## src/rtl/mc_pkg.sv

```systemverilog
// Shared encodings for the multi-cycle MIPS controller: states, opcodes, functs,
// ALU controls and datapath mux selects.
package mc_pkg;

    localparam int unsigned STATE_W = 4;
    localparam int unsigned OP_W    = 6;

    localparam logic [3:0] S_FETCH   = 4'd0;
    localparam logic [3:0] S_DECODE  = 4'd1;
    localparam logic [3:0] S_MEMADR  = 4'd2;
    localparam logic [3:0] S_MEMRD   = 4'd3;
    localparam logic [3:0] S_MEMWB   = 4'd4;
    localparam logic [3:0] S_MEMWR   = 4'd5;
    localparam logic [3:0] S_RTYPEEX = 4'd6;
    localparam logic [3:0] S_RTYPEWB = 4'd7;
    localparam logic [3:0] S_BEQEX   = 4'd8;
    localparam logic [3:0] S_ADDIEX  = 4'd9;
    localparam logic [3:0] S_ADDIWB  = 4'd10;
    localparam logic [3:0] S_JEX     = 4'd11;

    localparam logic [5:0] OP_RTYPE = 6'b000000;
    localparam logic [5:0] OP_LW    = 6'b100011;
    localparam logic [5:0] OP_SW    = 6'b101011;
    localparam logic [5:0] OP_BEQ   = 6'b000100;
    localparam logic [5:0] OP_ADDI  = 6'b001000;
    localparam logic [5:0] OP_J     = 6'b000010;
    localparam logic [5:0] OP_ANDI  = 6'b001100;
    localparam logic [5:0] OP_ORI   = 6'b001101;
    localparam logic [5:0] OP_SLTI  = 6'b001010;

    localparam logic [5:0] FN_ADD = 6'b100000;
    localparam logic [5:0] FN_SUB = 6'b100010;
    localparam logic [5:0] FN_AND = 6'b100100;
    localparam logic [5:0] FN_OR  = 6'b100101;
    localparam logic [5:0] FN_SLT = 6'b101010;

    localparam logic [2:0] ALU_ADD = 3'b010;
    localparam logic [2:0] ALU_SUB = 3'b110;
    localparam logic [2:0] ALU_AND = 3'b000;
    localparam logic [2:0] ALU_OR  = 3'b001;
    localparam logic [2:0] ALU_SLT = 3'b111;

    localparam logic [1:0] ALU_OP_ADD   = 2'b00;
    localparam logic [1:0] ALU_OP_SUB   = 2'b01;
    localparam logic [1:0] ALU_OP_FUNCT = 2'b10;

    localparam logic [1:0] SRCB_B      = 2'b00;
    localparam logic [1:0] SRCB_FOUR   = 2'b01;
    localparam logic [1:0] SRCB_IMM    = 2'b10;
    localparam logic [1:0] SRCB_IMM_SH = 2'b11;

    localparam logic [1:0] PCSRC_ALU    = 2'b00;
    localparam logic [1:0] PCSRC_ALUOUT = 2'b01;
    localparam logic [1:0] PCSRC_JUMP   = 2'b10;

    // Immediate logic ops reuse the R-type funct path through an equivalent funct.
    function automatic logic [5:0] imm_funct(input logic [5:0] op);
        case (op)
            OP_ANDI: imm_funct = FN_AND;
            OP_ORI:  imm_funct = FN_OR;
            OP_SLTI: imm_funct = FN_SLT;
            default: imm_funct = FN_ADD;
        endcase
    endfunction

endpackage

```

## src/rtl/multi_cycle_control_alu_decoder.sv

```systemverilog
// Combinational ALU control decode from (alu_op, funct).
module alu_decoder
    import mc_pkg::*;
(
    input  logic [1:0] alu_op_i,
    input  logic [5:0] funct_i,
    output logic [2:0] alu_ctrl_o
);

    always_comb begin
        alu_ctrl_o = ALU_ADD;
        case (alu_op_i)
            ALU_OP_SUB: alu_ctrl_o = ALU_SUB;
            ALU_OP_FUNCT: begin
                case (funct_i)
                    FN_SUB:  alu_ctrl_o = ALU_SUB;
                    FN_AND:  alu_ctrl_o = ALU_AND;
                    FN_OR:   alu_ctrl_o = ALU_OR;
                    FN_SLT:  alu_ctrl_o = ALU_SLT;
                    default: alu_ctrl_o = ALU_ADD;
                endcase
            end
            default: alu_ctrl_o = ALU_ADD;
        endcase
    end

endmodule

```

## src/rtl/multi_cycle_control.sv

```systemverilog
// Main control FSM of the multi-cycle MIPS datapath with mem_ready handshake.
// Define MC_CTRL_IMM_EXT_EN to also accept andi/ori/slti.
module multi_cycle_control
    import mc_pkg::*;
(
    input  logic       clk,
    input  logic       reset,
    input  logic [5:0] opcode,
    input  logic [5:0] funct,
    input  logic       zero,
    input  logic       mem_ready,
    output logic       mem_req,
    output logic       iord,
    output logic       mem_write,
    output logic       ir_write,
    output logic       pc_en,
    output logic       reg_write,
    output logic       reg_dst,
    output logic       mem_to_reg,
    output logic       alu_src_a,
    output logic [1:0] alu_src_b,
    output logic [1:0] pc_src,
    output logic [2:0] alu_ctrl,
    output logic       instr_done,
    output logic       illegal_op
);

    logic [STATE_W-1:0] state_q, state_d;
    logic       mem_req_c, iord_c, mem_write_c, ir_write_c, pc_write_c, branch_c;
    logic       reg_write_c, reg_dst_c, mem_to_reg_c, alu_src_a_c, alu_en_c;
    logic       instr_done_c, illegal_op_c;
    logic [1:0] alu_src_b_c, pc_src_c, alu_op_c;
    logic [5:0] funct_sel_c;
    logic [2:0] alu_dec_c;

    always_ff @(posedge clk) begin
        if (reset) state_q <= S_FETCH;
        else       state_q <= state_d;
    end

    // Next state and per-state control decode
    always_comb begin
        state_d      = state_q;
        mem_req_c    = 1'b0;
        iord_c       = 1'b0;
        mem_write_c  = 1'b0;
        ir_write_c   = 1'b0;
        pc_write_c   = 1'b0;
        branch_c     = 1'b0;
        reg_write_c  = 1'b0;
        reg_dst_c    = 1'b0;
        mem_to_reg_c = 1'b0;
        alu_src_a_c  = 1'b0;
        alu_en_c     = 1'b0;
        instr_done_c = 1'b0;
        illegal_op_c = 1'b0;
        alu_src_b_c  = SRCB_B;
        pc_src_c     = PCSRC_ALU;
        alu_op_c     = ALU_OP_ADD;
        funct_sel_c  = funct;
        case (state_q)
            S_FETCH: begin
                mem_req_c   = 1'b1;
                alu_src_b_c = SRCB_FOUR;
                alu_en_c    = 1'b1;
                if (mem_ready) begin
                    ir_write_c = 1'b1;
                    pc_write_c = 1'b1;
                    state_d    = S_DECODE;
                end
            end
            S_DECODE: begin
                alu_src_b_c = SRCB_IMM_SH;
                alu_en_c    = 1'b1;
                case (opcode)
                    OP_LW, OP_SW: state_d = S_MEMADR;
                    OP_RTYPE:     state_d = S_RTYPEEX;
                    OP_BEQ:       state_d = S_BEQEX;
                    OP_ADDI:      state_d = S_ADDIEX;
                    OP_J:         state_d = S_JEX;
`ifdef MC_CTRL_IMM_EXT_EN
                    OP_ANDI, OP_ORI, OP_SLTI: state_d = S_ADDIEX;
`endif
                    default: begin
                        illegal_op_c = 1'b1;
                        state_d      = S_FETCH;
                    end
                endcase
            end
            S_MEMADR: begin
                alu_src_a_c = 1'b1;
                alu_src_b_c = SRCB_IMM;
                alu_en_c    = 1'b1;
                state_d     = (opcode == OP_SW) ? S_MEMWR : S_MEMRD;
            end
            S_MEMRD: begin
                mem_req_c = 1'b1;
                iord_c    = 1'b1;
                if (mem_ready) state_d = S_MEMWB;
            end
            S_MEMWB: begin
                reg_write_c  = 1'b1;
                mem_to_reg_c = 1'b1;
                instr_done_c = 1'b1;
                state_d      = S_FETCH;
            end
            S_MEMWR: begin
                mem_req_c   = 1'b1;
                iord_c      = 1'b1;
                mem_write_c = 1'b1;
                if (mem_ready) begin
                    instr_done_c = 1'b1;
                    state_d      = S_FETCH;
                end
            end
            S_RTYPEEX: begin
                alu_src_a_c = 1'b1;
                alu_op_c    = ALU_OP_FUNCT;
                alu_en_c    = 1'b1;
                state_d     = S_RTYPEWB;
            end
            S_RTYPEWB: begin
                reg_write_c  = 1'b1;
                reg_dst_c    = 1'b1;
                instr_done_c = 1'b1;
                state_d      = S_FETCH;
            end
            S_BEQEX: begin
                alu_src_a_c  = 1'b1;
                alu_op_c     = ALU_OP_SUB;
                alu_en_c     = 1'b1;
                pc_src_c     = PCSRC_ALUOUT;
                branch_c     = 1'b1;
                instr_done_c = 1'b1;
                state_d      = S_FETCH;
            end
            S_ADDIEX: begin
                alu_src_a_c = 1'b1;
                alu_src_b_c = SRCB_IMM;
                alu_en_c    = 1'b1;
`ifdef MC_CTRL_IMM_EXT_EN
                if (opcode == OP_ANDI || opcode == OP_ORI || opcode == OP_SLTI) begin
                    alu_op_c    = ALU_OP_FUNCT;
                    funct_sel_c = imm_funct(opcode);
                end
`endif
                state_d = S_ADDIWB;
            end
            S_ADDIWB: begin
                reg_write_c  = 1'b1;
                instr_done_c = 1'b1;
                state_d      = S_FETCH;
            end
            S_JEX: begin
                pc_src_c     = PCSRC_JUMP;
                pc_write_c   = 1'b1;
                instr_done_c = 1'b1;
                state_d      = S_FETCH;
            end
            default: state_d = S_FETCH;
        endcase
    end

    alu_decoder u_alu_decoder (
        .alu_op_i   (alu_op_c),
        .funct_i    (funct_sel_c),
        .alu_ctrl_o (alu_dec_c)
    );

    // Reset forces every control low so an aborted instruction writes nothing.
    assign mem_req    = ~reset & mem_req_c;
    assign iord       = ~reset & iord_c;
    assign mem_write  = ~reset & mem_write_c;
    assign ir_write   = ~reset & ir_write_c;
    assign pc_en      = ~reset & (pc_write_c | (branch_c & zero));
    assign reg_write  = ~reset & reg_write_c;
    assign reg_dst    = ~reset & reg_dst_c;
    assign mem_to_reg = ~reset & mem_to_reg_c;
    assign alu_src_a  = ~reset & alu_src_a_c;
    assign alu_src_b  = reset ? 2'b00 : alu_src_b_c;
    assign pc_src     = reset ? 2'b00 : pc_src_c;
    assign alu_ctrl   = (reset || !alu_en_c) ? 3'b000 : alu_dec_c;
    assign instr_done = ~reset & instr_done_c;
    assign illegal_op = ~reset & illegal_op_c;

endmodule

```

## config.mk

```make
export PLATFORM = ihp-sg13g2
export DESIGN_NAME = multi_cycle_control
export DESIGN_NICKNAME = d
export VERILOG_FILES = /design/src/rtl/mc_pkg.sv /design/src/rtl/multi_cycle_control_alu_decoder.sv /design/src/rtl/multi_cycle_control.sv
export SDC_FILE = /design/constraint.sdc
export NUM_CORES = 1
export LEC_CHECK = 0
export ABC_AREA = 1
export BUFFER_PORTS_ARGS = -buffer_cell sg13g2_buf_1
export CAP_MARGIN = 20
export CELL_PAD_IN_SITES_DETAIL_PLACEMENT = 1
export CELL_PAD_IN_SITES_GLOBAL_PLACEMENT = 1
export CORE_AREA = 20 20 83 86
export DETAILED_ROUTE_END_ITERATION = 6
export DIE_AREA = 0 0 103 106
export GPL_TIMING_DRIVEN = 0
export PLACE_DENSITY = 0.82
export SLEW_MARGIN = 30
export SYNTH_ARGS = -nofsm -noshare
export SYNTH_HDL_FRONTEND = slang
export SYNTH_SLANG_ARGS = --single-unit
```

## constraint.sdc

```tcl
create_clock -name clk -period 2.7 [get_ports clk]
set_clock_uncertainty 0.2 [all_clocks]
set_input_delay 0.135 -clock clk [delete_from_list [all_inputs] [get_ports clk]]
set_output_delay 0.135 -clock clk [all_outputs]
set_load 0.1 [all_outputs]
```

==> results.tsv, run 1 <==
stage	metric	value	unit
timing	tns	0	ns
clocking	clk_path_buf_depth	2	
timing	rsz0062_at_grt	no	
setup_path	r2r_start	state_q[1]	
floorplanning	core_area	3770	sq um
detailed_routing	routed_wl	3400	microns
placed_design	hpwlAfterDp	2980	microns
clocking	clk_pin_slew_worst_paths	0.03	ns
timing	final-hold-violation-count	0	
layout	layout.nets	176	
logic_synthesis	postSynthCellCount	118	
logic_synthesis	ys_types	20	
setup_path	startpoint	state_q[0]	
timing	tightest_slew	0.441	ns
setup_path	cp_max_fo	5	
setup_path	cp.arrival	1.40	ns
logic_synthesis	synthSimpleGateAreaFrac	0.639	
floorplanning	fp.dieH	106	microns
clocking	worstSkewPairLatency	0.14	ns
logic_synthesis	postSynthAreaPerCell	9.58	sq um
floorplanning	chipWidth	103	microns
timing	max_freq	0.576	GHz
layout	drive_gt1_frac	0.127	
logic_synthesis	yosys-mux-area-fraction	0	
clocking	cts_sinks	4	
layout	diodes	0	
placed_design	dp_slack	1.12	ns
logic_synthesis	synth-warning-count	1	
layout	top_register	state_q	
detailed_routing	drc_errors	0	
floorplanning	die_area	10900	sq um
outcome	status	completed	
power	p_leak	129	nW
logic_synthesis	synth_compound_area_frac	0.0818	
layout	largest_reg_flops	4	
floorplanning	top_level_ports	34	
floorplanning	start_util	0.300	
timing	drv_fanout	0	
setup_path	end_kind	output port	
global_routing	grt_pass1_wl	5540	microns
clocking	cts_buffers	3	
run	maxCapViolations	0	
logic_synthesis	synth.ff_latch_count	4	
timing	setup_viol	0	
detailed_routing	wl_metal3	1670	microns
clocking	cts_tree	built	
layout	nFillCells	338	
placed_design	port-buffer-count	33	
worst_hold_path	hold_path.class	primary input to register	
floorplanning	num_rows	16	
clocking	hold_buffers	0	
detailed_routing	wl_per_cell	21.5	microns
power	ir_drop	0.00378	V
layout	top_regs	state_q (4)	
detailed_routing	vias	837	
power	p_per_area	372	nW/um^2
timing	slew_violations	0	
floorplanning	taps	0	
global_routing	overflow	0	
logic_synthesis	netlist_area	1130	sq um
timing	worst_slack	0.965	ns
global_routing	grt_max_degree	9	
detailed_routing	vias_per_cell	5.30	
worst_hold_path	min-delay-start	reset	
detailed_routing	wl_metal2	1730	microns
setup_path	startpoint_type	register	
setup_path	worstPathRequired	2.37	ns
clocking	cts_root_buf	buf_2	
detailed_routing	firstDrtPassIters	4	
timing	period_minus_slack	1.74	ns
placed_design	place_congestion	0.560	
clocking	ctsResizeCount	0	
setup_path	worst-setup-path-type	register to output port	
logic_synthesis	synth-xor-area-share	0	
global_routing	grt_pass1_vias	914	
layout	syn_to_final_growth	26.2	%
detailed_routing	drt_iter0_drc	65	
global_routing	antenna_found_initial	0	
logic_synthesis	synth_comb_area_leader	simple AND/OR/NAND/NOR gates	
detailed_routing	drtAntennaViolNets	0	
timing	relSlewSlack	0.824	
detailed_routing	wl_metal4	8	microns
clocking	post-cts-setup-buffers	0	
timing	layout_worst_path_cycle_share	0.643	
global_routing	track_usage	0.0453	
clocking	ctsHtreeMaxLevel	1	
logic_synthesis	yosysSeqAreaShare	0.173	
==> final timing paths <==
check / end / slack, ns / cells after the start
worst min-delay path: state_q[3] / 0.02 / 3
worst max-delay path: illegal_op / 0.96 / 7
worst max register to register: state_q[1] / 1.49 / 7
worst min register to register: state_q[0] / 0.28 / 4
==> critical path: stages, from the launching register on <==
cell,delay (ns)
dfrbpq_1,0.27
inv_4,0.05
nor2_2,0.11
inv_1,0.10
nor2_2,0.13
nand3_1,0.11
nor3_1,0.13
buf_1,0.38
==> final cells by class <==
| cell class | count | area [sq um] | area share |
|---|---|---|---|
| multi-input cells | 95 | 815 | 0.571 |
| repair buffers | 34 | 247 | 0.173 |
| flip-flops and latches | 4 | 196 | 0.137 |
| inverters | 17 | 103 | 0.0725 |
| tie cells | 4 | 29.0 | 0.0204 |
| clock buffers | 3 | 27.2 | 0.0191 |
| plain buffers | 1 | 9.07 | 0.00636 |
==> synthesized netlist by cell type <==
cell type | count | area [sq um]
nand2_1 | 26 | 189
nor2_1 | 20 | 145
inv_1 | 13 | 70.8
nand3_1 | 12 | 109
a21oi_1 | 8 | 72.6
nor3_1 | 8 | 72.6
nor2_2 | 6 | 65.3
nand2_2 | 5 | 54.4
dfrbpq_1 | 4 | 196
inv_2 | 3 | 21.8
nor2b_1 | 3 | 27.2
nand2b_1 | 2 | 18.1
a22oi_1 | 1 | 10.8
and2_1 | 1 | 9.07
buf_2 | 1 | 9.07
inv_4 | 1 | 10.9
nor4_1 | 1 | 10.9
nor4_2 | 1 | 21.8
o21ai_1 | 1 | 9.07
tiehi | 1 | 7.26
==> power by group <==
part           switching [mW]  internal (mW)  total, mW
registers              0.0233          0.105      0.128
logic                   0.288         0.0768      0.365
clock network          0.0164         0.0217     0.0382
total                   0.328          0.203      0.531
==> metal layers <==
layer / global-route usage / share of wire / up-vias
Metal1: - / - / 453
Metal3: 0.0695 / 0.49 / 4
Metal5: 0 / 0 / -
Metal2: 0.119 / 0.51 / 380
Metal4: 0 / 0.0024 / 0
==> through the flow <==
stage | utilization | hold slack, ns | area, sq um | cells | total power [mW]
5_1_grt | 0.378 | 0.0274 | 1430 | 158 | 0.568
2_1_floorplan | - | 0.109 | 1150 | 121 | 0.422
3_3_place_gp | 0.369 | 0.229 | 1390 | 154 | 0.484
3_5_place_dp | 0.371 | 0.160 | 1400 | 155 | 0.494
6_report | 0.378 | 0.0158 | 1430 | 158 | 0.531
4_1_cts | 0.378 | 0.0144 | 1430 | 158 | 0.533
==> logic make-up after synthesis <==
family,count (synthesis)
buffers and inverters,18
and+or+nand+nor,85
other,1
AOI/OAI and AO/OA,10
DFF,4
==> layout by cell type, fill, tap and decap left out <==
cell	synthesis	routed
a21oi_1	8	8
a22oi_1	1	1
and2_1	1	1
buf_1	0	34
buf_2	1	4
dfrbpq_1	4	4
inv_1	13	13
inv_2	3	3
inv_4	1	1
nand2_1	26	26
nand2_2	5	5
nand2b_1	2	2
nand3_1	12	12
nor2_1	20	20
nor2_2	6	6
nor2b_1	3	3
nor3_1	8	8
nor4_1	1	1
nor4_2	1	1
o21ai_1	1	1
tiehi	1	4
No activity file was read; power rests on OpenSTA's default activity.
==> run 2, diff against run 1 <==
--- a/config.mk
+++ b/config.mk
@@ -5,7 +5,7 @@
 export SDC_FILE = /design/constraint.sdc
 export NUM_CORES = 1
 export LEC_CHECK = 0
-export ABC_AREA = 1
+export ABC_AREA = 0
 export BUFFER_PORTS_ARGS = -buffer_cell sg13g2_buf_1
 export CAP_MARGIN = 20
 export CELL_PAD_IN_SITES_DETAIL_PLACEMENT = 1
@@ -14,7 +14,7 @@
 export DETAILED_ROUTE_END_ITERATION = 6
 export DIE_AREA = 0 0 103 106
 export GPL_TIMING_DRIVEN = 0
-export PLACE_DENSITY = 0.82
+export PLACE_DENSITY = 0.85
 export SLEW_MARGIN = 30
 export SYNTH_ARGS = -nofsm -noshare
 export SYNTH_HDL_FRONTEND = slang
==> constraint.sdc (replaced) <==
create_clock -name clk -period 1.6 [get_ports clk]
set_clock_uncertainty 0.2 [all_clocks]
set_input_delay 0.08 -clock clk [delete_from_list [all_inputs] [get_ports clk]]
set_output_delay 0.08 -clock clk [all_outputs]
set_load 0.1 [all_outputs]
==> run 2 against run 1 <==
Non-clock buffer count rose by 15. Global-route usage is 0.80 points higher. Register-to-register slack got worse by 1.4 ns. Worst setup slack got worse by 0.91 ns. Count of clock-buffer cells in the layout unchanged. Clock power is 66% higher. Worst hold slack better by 0.018 ns. First-iteration DRC count rose by 18%. Sequential share of layout area is 2.9 points lower. Synthesized cell count shrank 7.6%. Critical path depth down 1. Sequential power is 46% higher. Critical endpoint unchanged. Largest cell class unchanged.
==> results.tsv, run 2 <==
stage	metric	value	unit	change
outcome	status	completed		unchanged
clocking	cts_root_buf	buf_2		unchanged
setup_path	startpoint_type	register		unchanged
clocking	worstSkewPairLatency	0.14	ns	about the same
worst_hold_path	min-delay-start	reset		unchanged
placed_design	place_congestion	0.519		was 0.560
timing	hold_ws	0.0338	ns	was 0.0158 ns
global_routing	grt_pass1_wl	6390	microns	was 5540 microns
timing	final-hold-violation-count	0		unchanged
setup_path	cp_max_fo	8		was 5
logic_synthesis	synth.area.top_cells	dfrbpq_1, nor3_1, nor2_1		was dfrbpq_1, nand2_1, nor2_1
timing	slew_violations	0		unchanged
logic_synthesis	synth-xor-area-share	0.0451		was 0
layout	layout_commonest_cell	buf_1		unchanged
logic_synthesis	netlist_area	1290	sq um	was 1130 sq um
timing	drv_fanout	0		unchanged
clocking	cts_tree	built		unchanged
logic_synthesis	postSynthCellCount	109		was 118
detailed_routing	wl_per_cell	27.6	microns	was 21.5 microns
floorplanning	die_area	10900	sq um	unchanged
layout	mostFrequentLayoutCells	buf_1, buf_2, nor2_1		was buf_1, nand2_1, nor2_1
clocking	clk_path_buf_depth	2		unchanged
timing	tightest_slew	0.424	ns	was 0.441 ns
floorplanning	chipWidth	103	microns	unchanged
logic_synthesis	synth_comb_area_leader	simple AND/OR/NAND/NOR gates		unchanged
worst_hold_path	holdPathStages	3		unchanged
layout	multiInputGateArea	1000	sq um	was 815 sq um
timing	layout_worst_path_cycle_share	0.968		
power	swShare	0.545		was 0.617
clocking	ctsHtreeMaxLevel	1		unchanged
global_routing	grt_max_degree	9		unchanged
timing	max_freq	0.645	GHz	
logic_synthesis	synth_top_area_share	0.152		was 0.173
placed_design	port-buffer-count	32		was 33
detailed_routing	vias_per_cell	6.12		was 5.30
power	p_per_area	572	nW/um^2	was 372 nW/um^2
power	p_leak	113	nW	was 129 nW
logic_synthesis	synthTopCellsByCount	nor2_1, nor3_1, a21oi_1		was nand2_1, nor2_1, inv_1
logic_synthesis	yosysSeqAreaShare	0.152		was 0.173
setup_path	path_cells	buf_8, buf_1, nor2b_2, nand2b_2, nor4_2, buf_8		was inv_4, nor2_2, inv_1, nor2_2, nand3_1, nor3_1, buf_1
timing	relSlewSlack	0.831		was 0.824
logic_synthesis	ys_types	34		was 20
worst_hold_path	hold_path.class	primary input to register		unchanged
global_routing	antenna_found_initial	0		unchanged
floorplanning	top_level_ports	34		unchanged
setup_path	crit_buf_inv	3		unchanged
floorplanning	taps	0		unchanged
detailed_routing	drtAntennaViolNets	0		unchanged
clocking	cts_buffers	3		unchanged
layout	top_register	state_q		unchanged
placed_design	hpwlAfterDp	3520	microns	was 2980 microns
logic_synthesis	synth_flop_cell	dfrbpq_1		unchanged
timing	rsz0062_at_grt	yes		was no
power	pwr-share-seq	0.180		was 0.241
power	p_int	472	uW	was 203 uW
floorplanning	start_util	0.341		was 0.300
detailed_routing	wl_metal4	265	microns	was 8 microns
setup_path	r2r_start	state_q[2]		was state_q[1]
power	ir_drop	0.00331	V	was 0.00378 V
logic_synthesis	yosys-mux-area-fraction	0.0282		was 0
global_routing	overflow	0		unchanged
setup_path	crit_path_frequent_cell	buf_8		was nor2_2
logic_synthesis	synth_compound_area_frac	0.144		was 0.0818
layout	top_regs	state_q (4)		unchanged
global_routing	track_usage	0.0533		was 0.0453
clocking	hold_buffers	0		unchanged
run	maxCapViolations	0		unchanged
detailed_routing	highest_layer	Metal4		unchanged
layout	diodes	0		unchanged
setup_path	startpoint	state_q[0]		unchanged
layout	layout.nets	176		unchanged
setup_path	max_stage_delay	0.24	ns	was 0.38 ns
layout	seqCellArea	196	sq um	unchanged
detailed_routing	vias	967		was 837
detailed_routing	routed_wl	4350	microns	was 3400 microns
setup_path	critPathSlowestCell	nor2b_2		was buf_1
layout	nFillCells	307		was 338
setup_path	worst-path-stages	6		was 7
logic_synthesis	synth_most_common_cell	nor2_1		was nand2_1
logic_synthesis	synthSimpleGateAreaFrac	0.505		was 0.639
detailed_routing	drt_iter0_drc	77		was 65
setup_path	worst-setup-path-type	register to output port		unchanged
setup_path	r2r_cells	9		was 7
setup_path	worstPathRequired	1.32	ns	was 2.37 ns
clocking	cts_sinks	4		unchanged
floorplanning	core_area	3770	sq um	unchanged
logic_synthesis	synth_top_area_cell	dfrbpq_1		unchanged
detailed_routing	wl_metal3	1460	microns	was 1670 microns
detailed_routing	drc_errors	0		unchanged
floorplanning	fp.dieH	106	microns	unchanged
logic_synthesis	postSynthAreaPerCell	11.8	sq um	was 9.58 sq um
power	clkPwrFrac	0.061		was 0.072
layout	drive_gt1_frac	0.291		was 0.127
logic_synthesis	synth.ff_latch_count	4		unchanged
floorplanning	num_rows	16		unchanged
power	switchingPower	565	uW	was 328 uW
global_routing	grt_pass1_vias	911		was 914
layout	fin_util	0.480		was 0.378
logic_synthesis	synth-warning-count	1		unchanged
timing	period_minus_slack	1.55	ns	
detailed_routing	wl_metal2	2620	microns	was 1730 microns
setup_path	end_kind	output port		unchanged
layout	largest_reg_flops	4		unchanged
timing	setup_viol	0		unchanged
layout	syn_to_final_growth	40.9	%	was 26.2%
setup_path	cp.arrival	1.27	ns	was 1.40 ns
power	pwr-share-comb	0.759		was 0.687
detailed_routing	firstDrtPassIters	4		unchanged
clocking	clk_pin_slew_worst_paths	0.04	ns	was 0.03 ns
setup_path	cp_top_family	simple AND/OR/NAND/NOR gates		was buffers and inverters
[run 2: cell types whose count changed after synthesis, moves of 5 or more]
cell / before / now
inv_1: 13 / 7
nand2_2: 5 / 0
nand2_1: 26 / 6
nor2_1: 20 / 12
nand3_1: 12 / 5
nor4_1: 1 / 7
nor2_2: 6 / 1
[run 2: final timing paths]
check / endpoint / slack [ns]
worst min register to register: state_q[0] / 0.33
worst max register to register: state_q[2] / 0.12
worst max-delay path: illegal_op / 0.05
worst min-delay path: state_q[1] / 0.03
[run 2: routing by layer]
layer / global-route usage / vias to the layer above
Metal4: 0.000920 / 0
Metal5: 0 / -
Metal2: 0.168 / 437
Metal1: - / 479
Metal3: 0.0612 / 51
[run 2: logic make-up after synthesis]
group | count (synthesis)
and+or+nand+nor | 65
buffers and inverters | 15
DFF | 4
other | 1
xor gates and xnor gates | 4
AOI/OAI and AO/OA | 18
muxes | 2
[run 2: cell type report]
cell class                 instances  area share
multi-input combinational         89       0.554
timing repair buffer              43       0.222
sequential                         4       0.108
buffer                             7      0.0601
inverter                           8      0.0250
tie                                4      0.0160
clock buffer                       3      0.0150
[run 2: metrics by stage]
step / TNS [ns] / area [sq um] / power (mW) / cells / setup WS [ns]
floorplan: -0.663 / 1370 / 0.761 / 112 / -0.356
global placement: 0 / 1600 / 0.868 / 144 / 0.179
detailed placement: -0.477 / 1650 / 0.904 / 150 / -0.105
CTS: 0 / 1730 / 0.993 / 153 / 0.00104
global route: -0.128 / 1810 / 1.09 / 158 / -0.0361
finish: 0 / 1810 / 1.04 / 158 / 0.0506
[run 2: power by group through the flow]
stage / combinational [mW] / sequential, mW / clock (mW)
3_5_place_dp: 0.716 / 0.188 / 0
2_1_floorplan: 0.577 / 0.184 / 0
6_report: 0.786 / 0.187 / 0.0633
4_1_cts: 0.742 / 0.187 / 0.0639
5_1_grt: 0.831 / 0.189 / 0.0695
3_3_place_gp: 0.681 / 0.187 / 0
[run 2: worst reg2reg max path: stages, from the launching register on]
cell	delay, ns
dfrbpq_1	0.19
buf_8	0.08
buf_2	0.15
inv_2	0.06
buf_4	0.09
buf_2	0.12
nor2_1	0.13
o21ai_1	0.08
a21o_1	0.13
a221oi_1	0.12
[run 2: timing repair]
action,CTS,global route
setup buffers,0,5
setup endpoints to repair,15,13
gates cloned,0,0
pin swaps,0,0
resized for setup,17,12
==> run 3, diff against run 2 <==
--- a/config.mk
+++ b/config.mk
@@ -10,9 +10,9 @@
 export CAP_MARGIN = 20
 export CELL_PAD_IN_SITES_DETAIL_PLACEMENT = 1
 export CELL_PAD_IN_SITES_GLOBAL_PLACEMENT = 1
-export CORE_AREA = 20 20 83 86
+export CORE_AREA = 18 18 81 84
 export DETAILED_ROUTE_END_ITERATION = 6
-export DIE_AREA = 0 0 103 106
+export DIE_AREA = 0 0 99 102
 export GPL_TIMING_DRIVEN = 0
 export PLACE_DENSITY = 0.85
 export SLEW_MARGIN = 30
==> run 3 against run 2 <==
Cell count unchanged. Sequential share of layout area about the same. Clock power down 6.6%. First-iteration DRC count up 6.5%. Count of clock-buffer cells in the layout unchanged. Critical path depth unchanged. Die area down 7.5%. Non-clock buffer count unchanged. Via count down 2.2%. Total power up 0.53%. Flip-flop and latch count unchanged. Largest power group unchanged.
==> results.tsv, run 3 (same netlist as run 2, synthesis figures left out) <==
stage	metric	value	unit	change
floorplanning	core_area	4010	sq um	was 3770 sq um
detailed_routing	vias_per_cell	5.99		was 6.12
global_routing	top_usage_layer	Metal2		unchanged
floorplanning	taps	0		unchanged
setup_path	path_cells	buf_8, buf_2, or2_2, nand2b_2, nor4_2, buf_8		was buf_8, buf_1, nor2b_2, nand2b_2, nor4_2, buf_8
clocking	clk_pin_slew_worst_paths	0.03	ns	was 0.04 ns
clocking	hold_buffers	0		unchanged
clocking	cts_root_buf	buf_2		unchanged
layout	layout_commonest_cell	buf_1		unchanged
timing	relSlewSlack	0.830		was 0.831
global_routing	grt_pass1_wl	6180	microns	was 6390 microns
floorplanning	fp.dieH	102	microns	was 106 microns
layout	largest_reg_flops	4		unchanged
placed_design	place_congestion	0.521		was 0.519
layout	diodes	0		unchanged
detailed_routing	vias	946		was 967
global_routing	overflow	0		unchanged
global_routing	gr-usage-metal3	0.0673		was 0.0612
timing	setup_viol	0		unchanged
detailed_routing	drt_iter0_drc	82		was 77
setup_path	end_kind	output port		unchanged
setup_path	worst-setup-path-type	register to output port		unchanged
clocking	clk_path_buf_depth	2		unchanged
run	maxCapViolations	0		unchanged
power	ir_drop	0.00683	V	was 0.00331 V
placed_design	hpwlAfterDp	3220	microns	was 3520 microns
floorplanning	die_area	10100	sq um	was 10900 sq um
power	finalPower	1.04	mW	about the same
timing	tns	0	ns	unchanged
layout	mostFrequentLayoutCells	buf_1, buf_2, nor2_1		unchanged
clocking	cts_sinks	4		unchanged
setup_path	critPathSlowestCell	dfrbpq_1		was nor2b_2
setup_path	worstPathRequired	1.32	ns	about the same
setup_path	r2r_cells	9		unchanged
worst_hold_path	holdPathStages	3		unchanged
global_routing	grt_use_metal2	0.161		was 0.168
placed_design	port-buffer-count	32		unchanged
power	p_per_area	574	nW/um^2	was 572 nW/um^2
global_routing	grt_max_degree	9		unchanged
detailed_routing	wl_metal3	1420	microns	was 1460 microns
timing	final-hold-violation-count	0		unchanged
clocking	cts_tree	built		unchanged
clocking	cts_buffers	3		unchanged
layout	top_register	state_q		unchanged
detailed_routing	drtAntennaViolNets	0		unchanged
power	p_leak	128	nW	was 113 nW
setup_path	cp.arrival	1.25	ns	was 1.27 ns
layout	syn_to_final_growth	41.0	%	was 40.9%
timing	layout_worst_path_cycle_share	0.954		was 0.968
global_routing	antenna_found_initial	0		unchanged
worst_hold_path	hold_path.class	primary input to register		unchanged
global_routing	grt_util_metal4	0		was 0.000920
timing	drv_fanout	0		unchanged
detailed_routing	wl_metal2	2480	microns	was 2620 microns
setup_path	cp_max_fo	8		unchanged
clocking	worstSkewPairLatency	0.13	ns	was 0.14 ns
detailed_routing	routed_wl	4030	microns	was 4350 microns
timing	slew_violations	0		unchanged
detailed_routing	wl_metal4	132	microns	was 265 microns
detailed_routing	drc_errors	0		unchanged
detailed_routing	wl_per_cell	25.5	microns	was 27.6 microns
floorplanning	chipWidth	99	microns	was 103 microns
floorplanning	num_rows	17		was 16
global_routing	grt_pass1_vias	918		was 911
outcome	status	completed		unchanged
timing	tightest_slew	0.426	ns	was 0.424 ns
layout	drive_gt1_frac	0.291		unchanged
floorplanning	top_level_ports	34		unchanged
timing	max_freq	0.655	GHz	was 0.645 GHz
layout	nFillCells	324		was 307
setup_path	startpoint_type	register		unchanged
setup_path	max_stage_delay	0.20	ns	was 0.24 ns
timing	period_minus_slack	1.53	ns	was 1.55 ns
detailed_routing	firstDrtPassIters	4		unchanged
layout	seqCellArea	196	sq um	unchanged
setup_path	crit_path_frequent_cell	buf_8		unchanged
layout	top_regs	state_q (4)		unchanged
global_routing	track_usage	0.0547		was 0.0533
layout	multiInputGateArea	998	sq um	was 1000 sq um
clocking	ctsHtreeMaxLevel	1		unchanged
layout	layout.nets	176		unchanged
floorplanning	start_util	0.321		was 0.341
==> run 3: changes by cell type in the layout (fill, tap and decap cells not counted) <==
cell / change
a21oi_2: -1
a21oi_1: +1
buf_4: +1
buf_1: -1
==> run 3: metal layers <==
| metal | share of wire | vias to the layer above |
|---|---|---|
| Metal5 | 0 | - |
| Metal4 | 0.033 | 0 |
| Metal3 | 0.35 | 15 |
| Metal2 | 0.61 | 450 |
| Metal1 | - | 481 |
==> run 3: report_power, final <==
group | switching [mW] | total [mW] | internal, mW
Combinational | 0.521 | 0.796 | 0.275
Clock | 0.0225 | 0.0591 | 0.0365
Sequential | 0.0155 | 0.187 | 0.172
==> run 3: final timing paths <==
path	from	end	slack, ns
worst max register to register	state_q[2]	state_q[2]	0.13
worst max-delay path	state_q[3]	illegal_op	0.07
worst min-delay path	reset	state_q[1]	0.03
worst min register to register	state_q[3]	state_q[0]	0.17
==> run 3: what timing repair did <==
item | CTS | global route
gates cloned | 0 | 0
gates resized for setup | 15 | 14
pin swaps | 0 | 1
endpoints found under the setup margin | 12 | 14
setup buffers | 0 | 5
==> run 3: cell type report <==
class,count,share of cell area
flip-flops and latches,4,0.108
plain buffers,7,0.0600
multi-input cells,89,0.550
repair buffers,43,0.226
inverters,8,0.0250
clock buffers,3,0.0150
tie cells,4,0.0160
==> run 3: stage by stage <==
step,instance area [sq um],worst slack [ns],util,hold WS [ns],cells
3_3_place_gp,1600,0.179,0.400,0.165,144
4_1_cts,1710,0.00386,0.428,0.0272,153
2_1_floorplan,1370,-0.356,-,0.0317,112
5_1_grt,1810,-0.00133,0.452,0.0504,158
3_5_place_dp,1650,-0.0792,0.410,0.162,150
6_report,1810,0.0736,0.452,0.0308,158
==> run 3: critical path: cells and delay by family (launching register included) <==
family / cells / cell delay, ns
AND/OR/NAND/NOR: 3 / 0.55
flip-flops: 1 / 0.20
buffers and inverters: 3 / 0.36
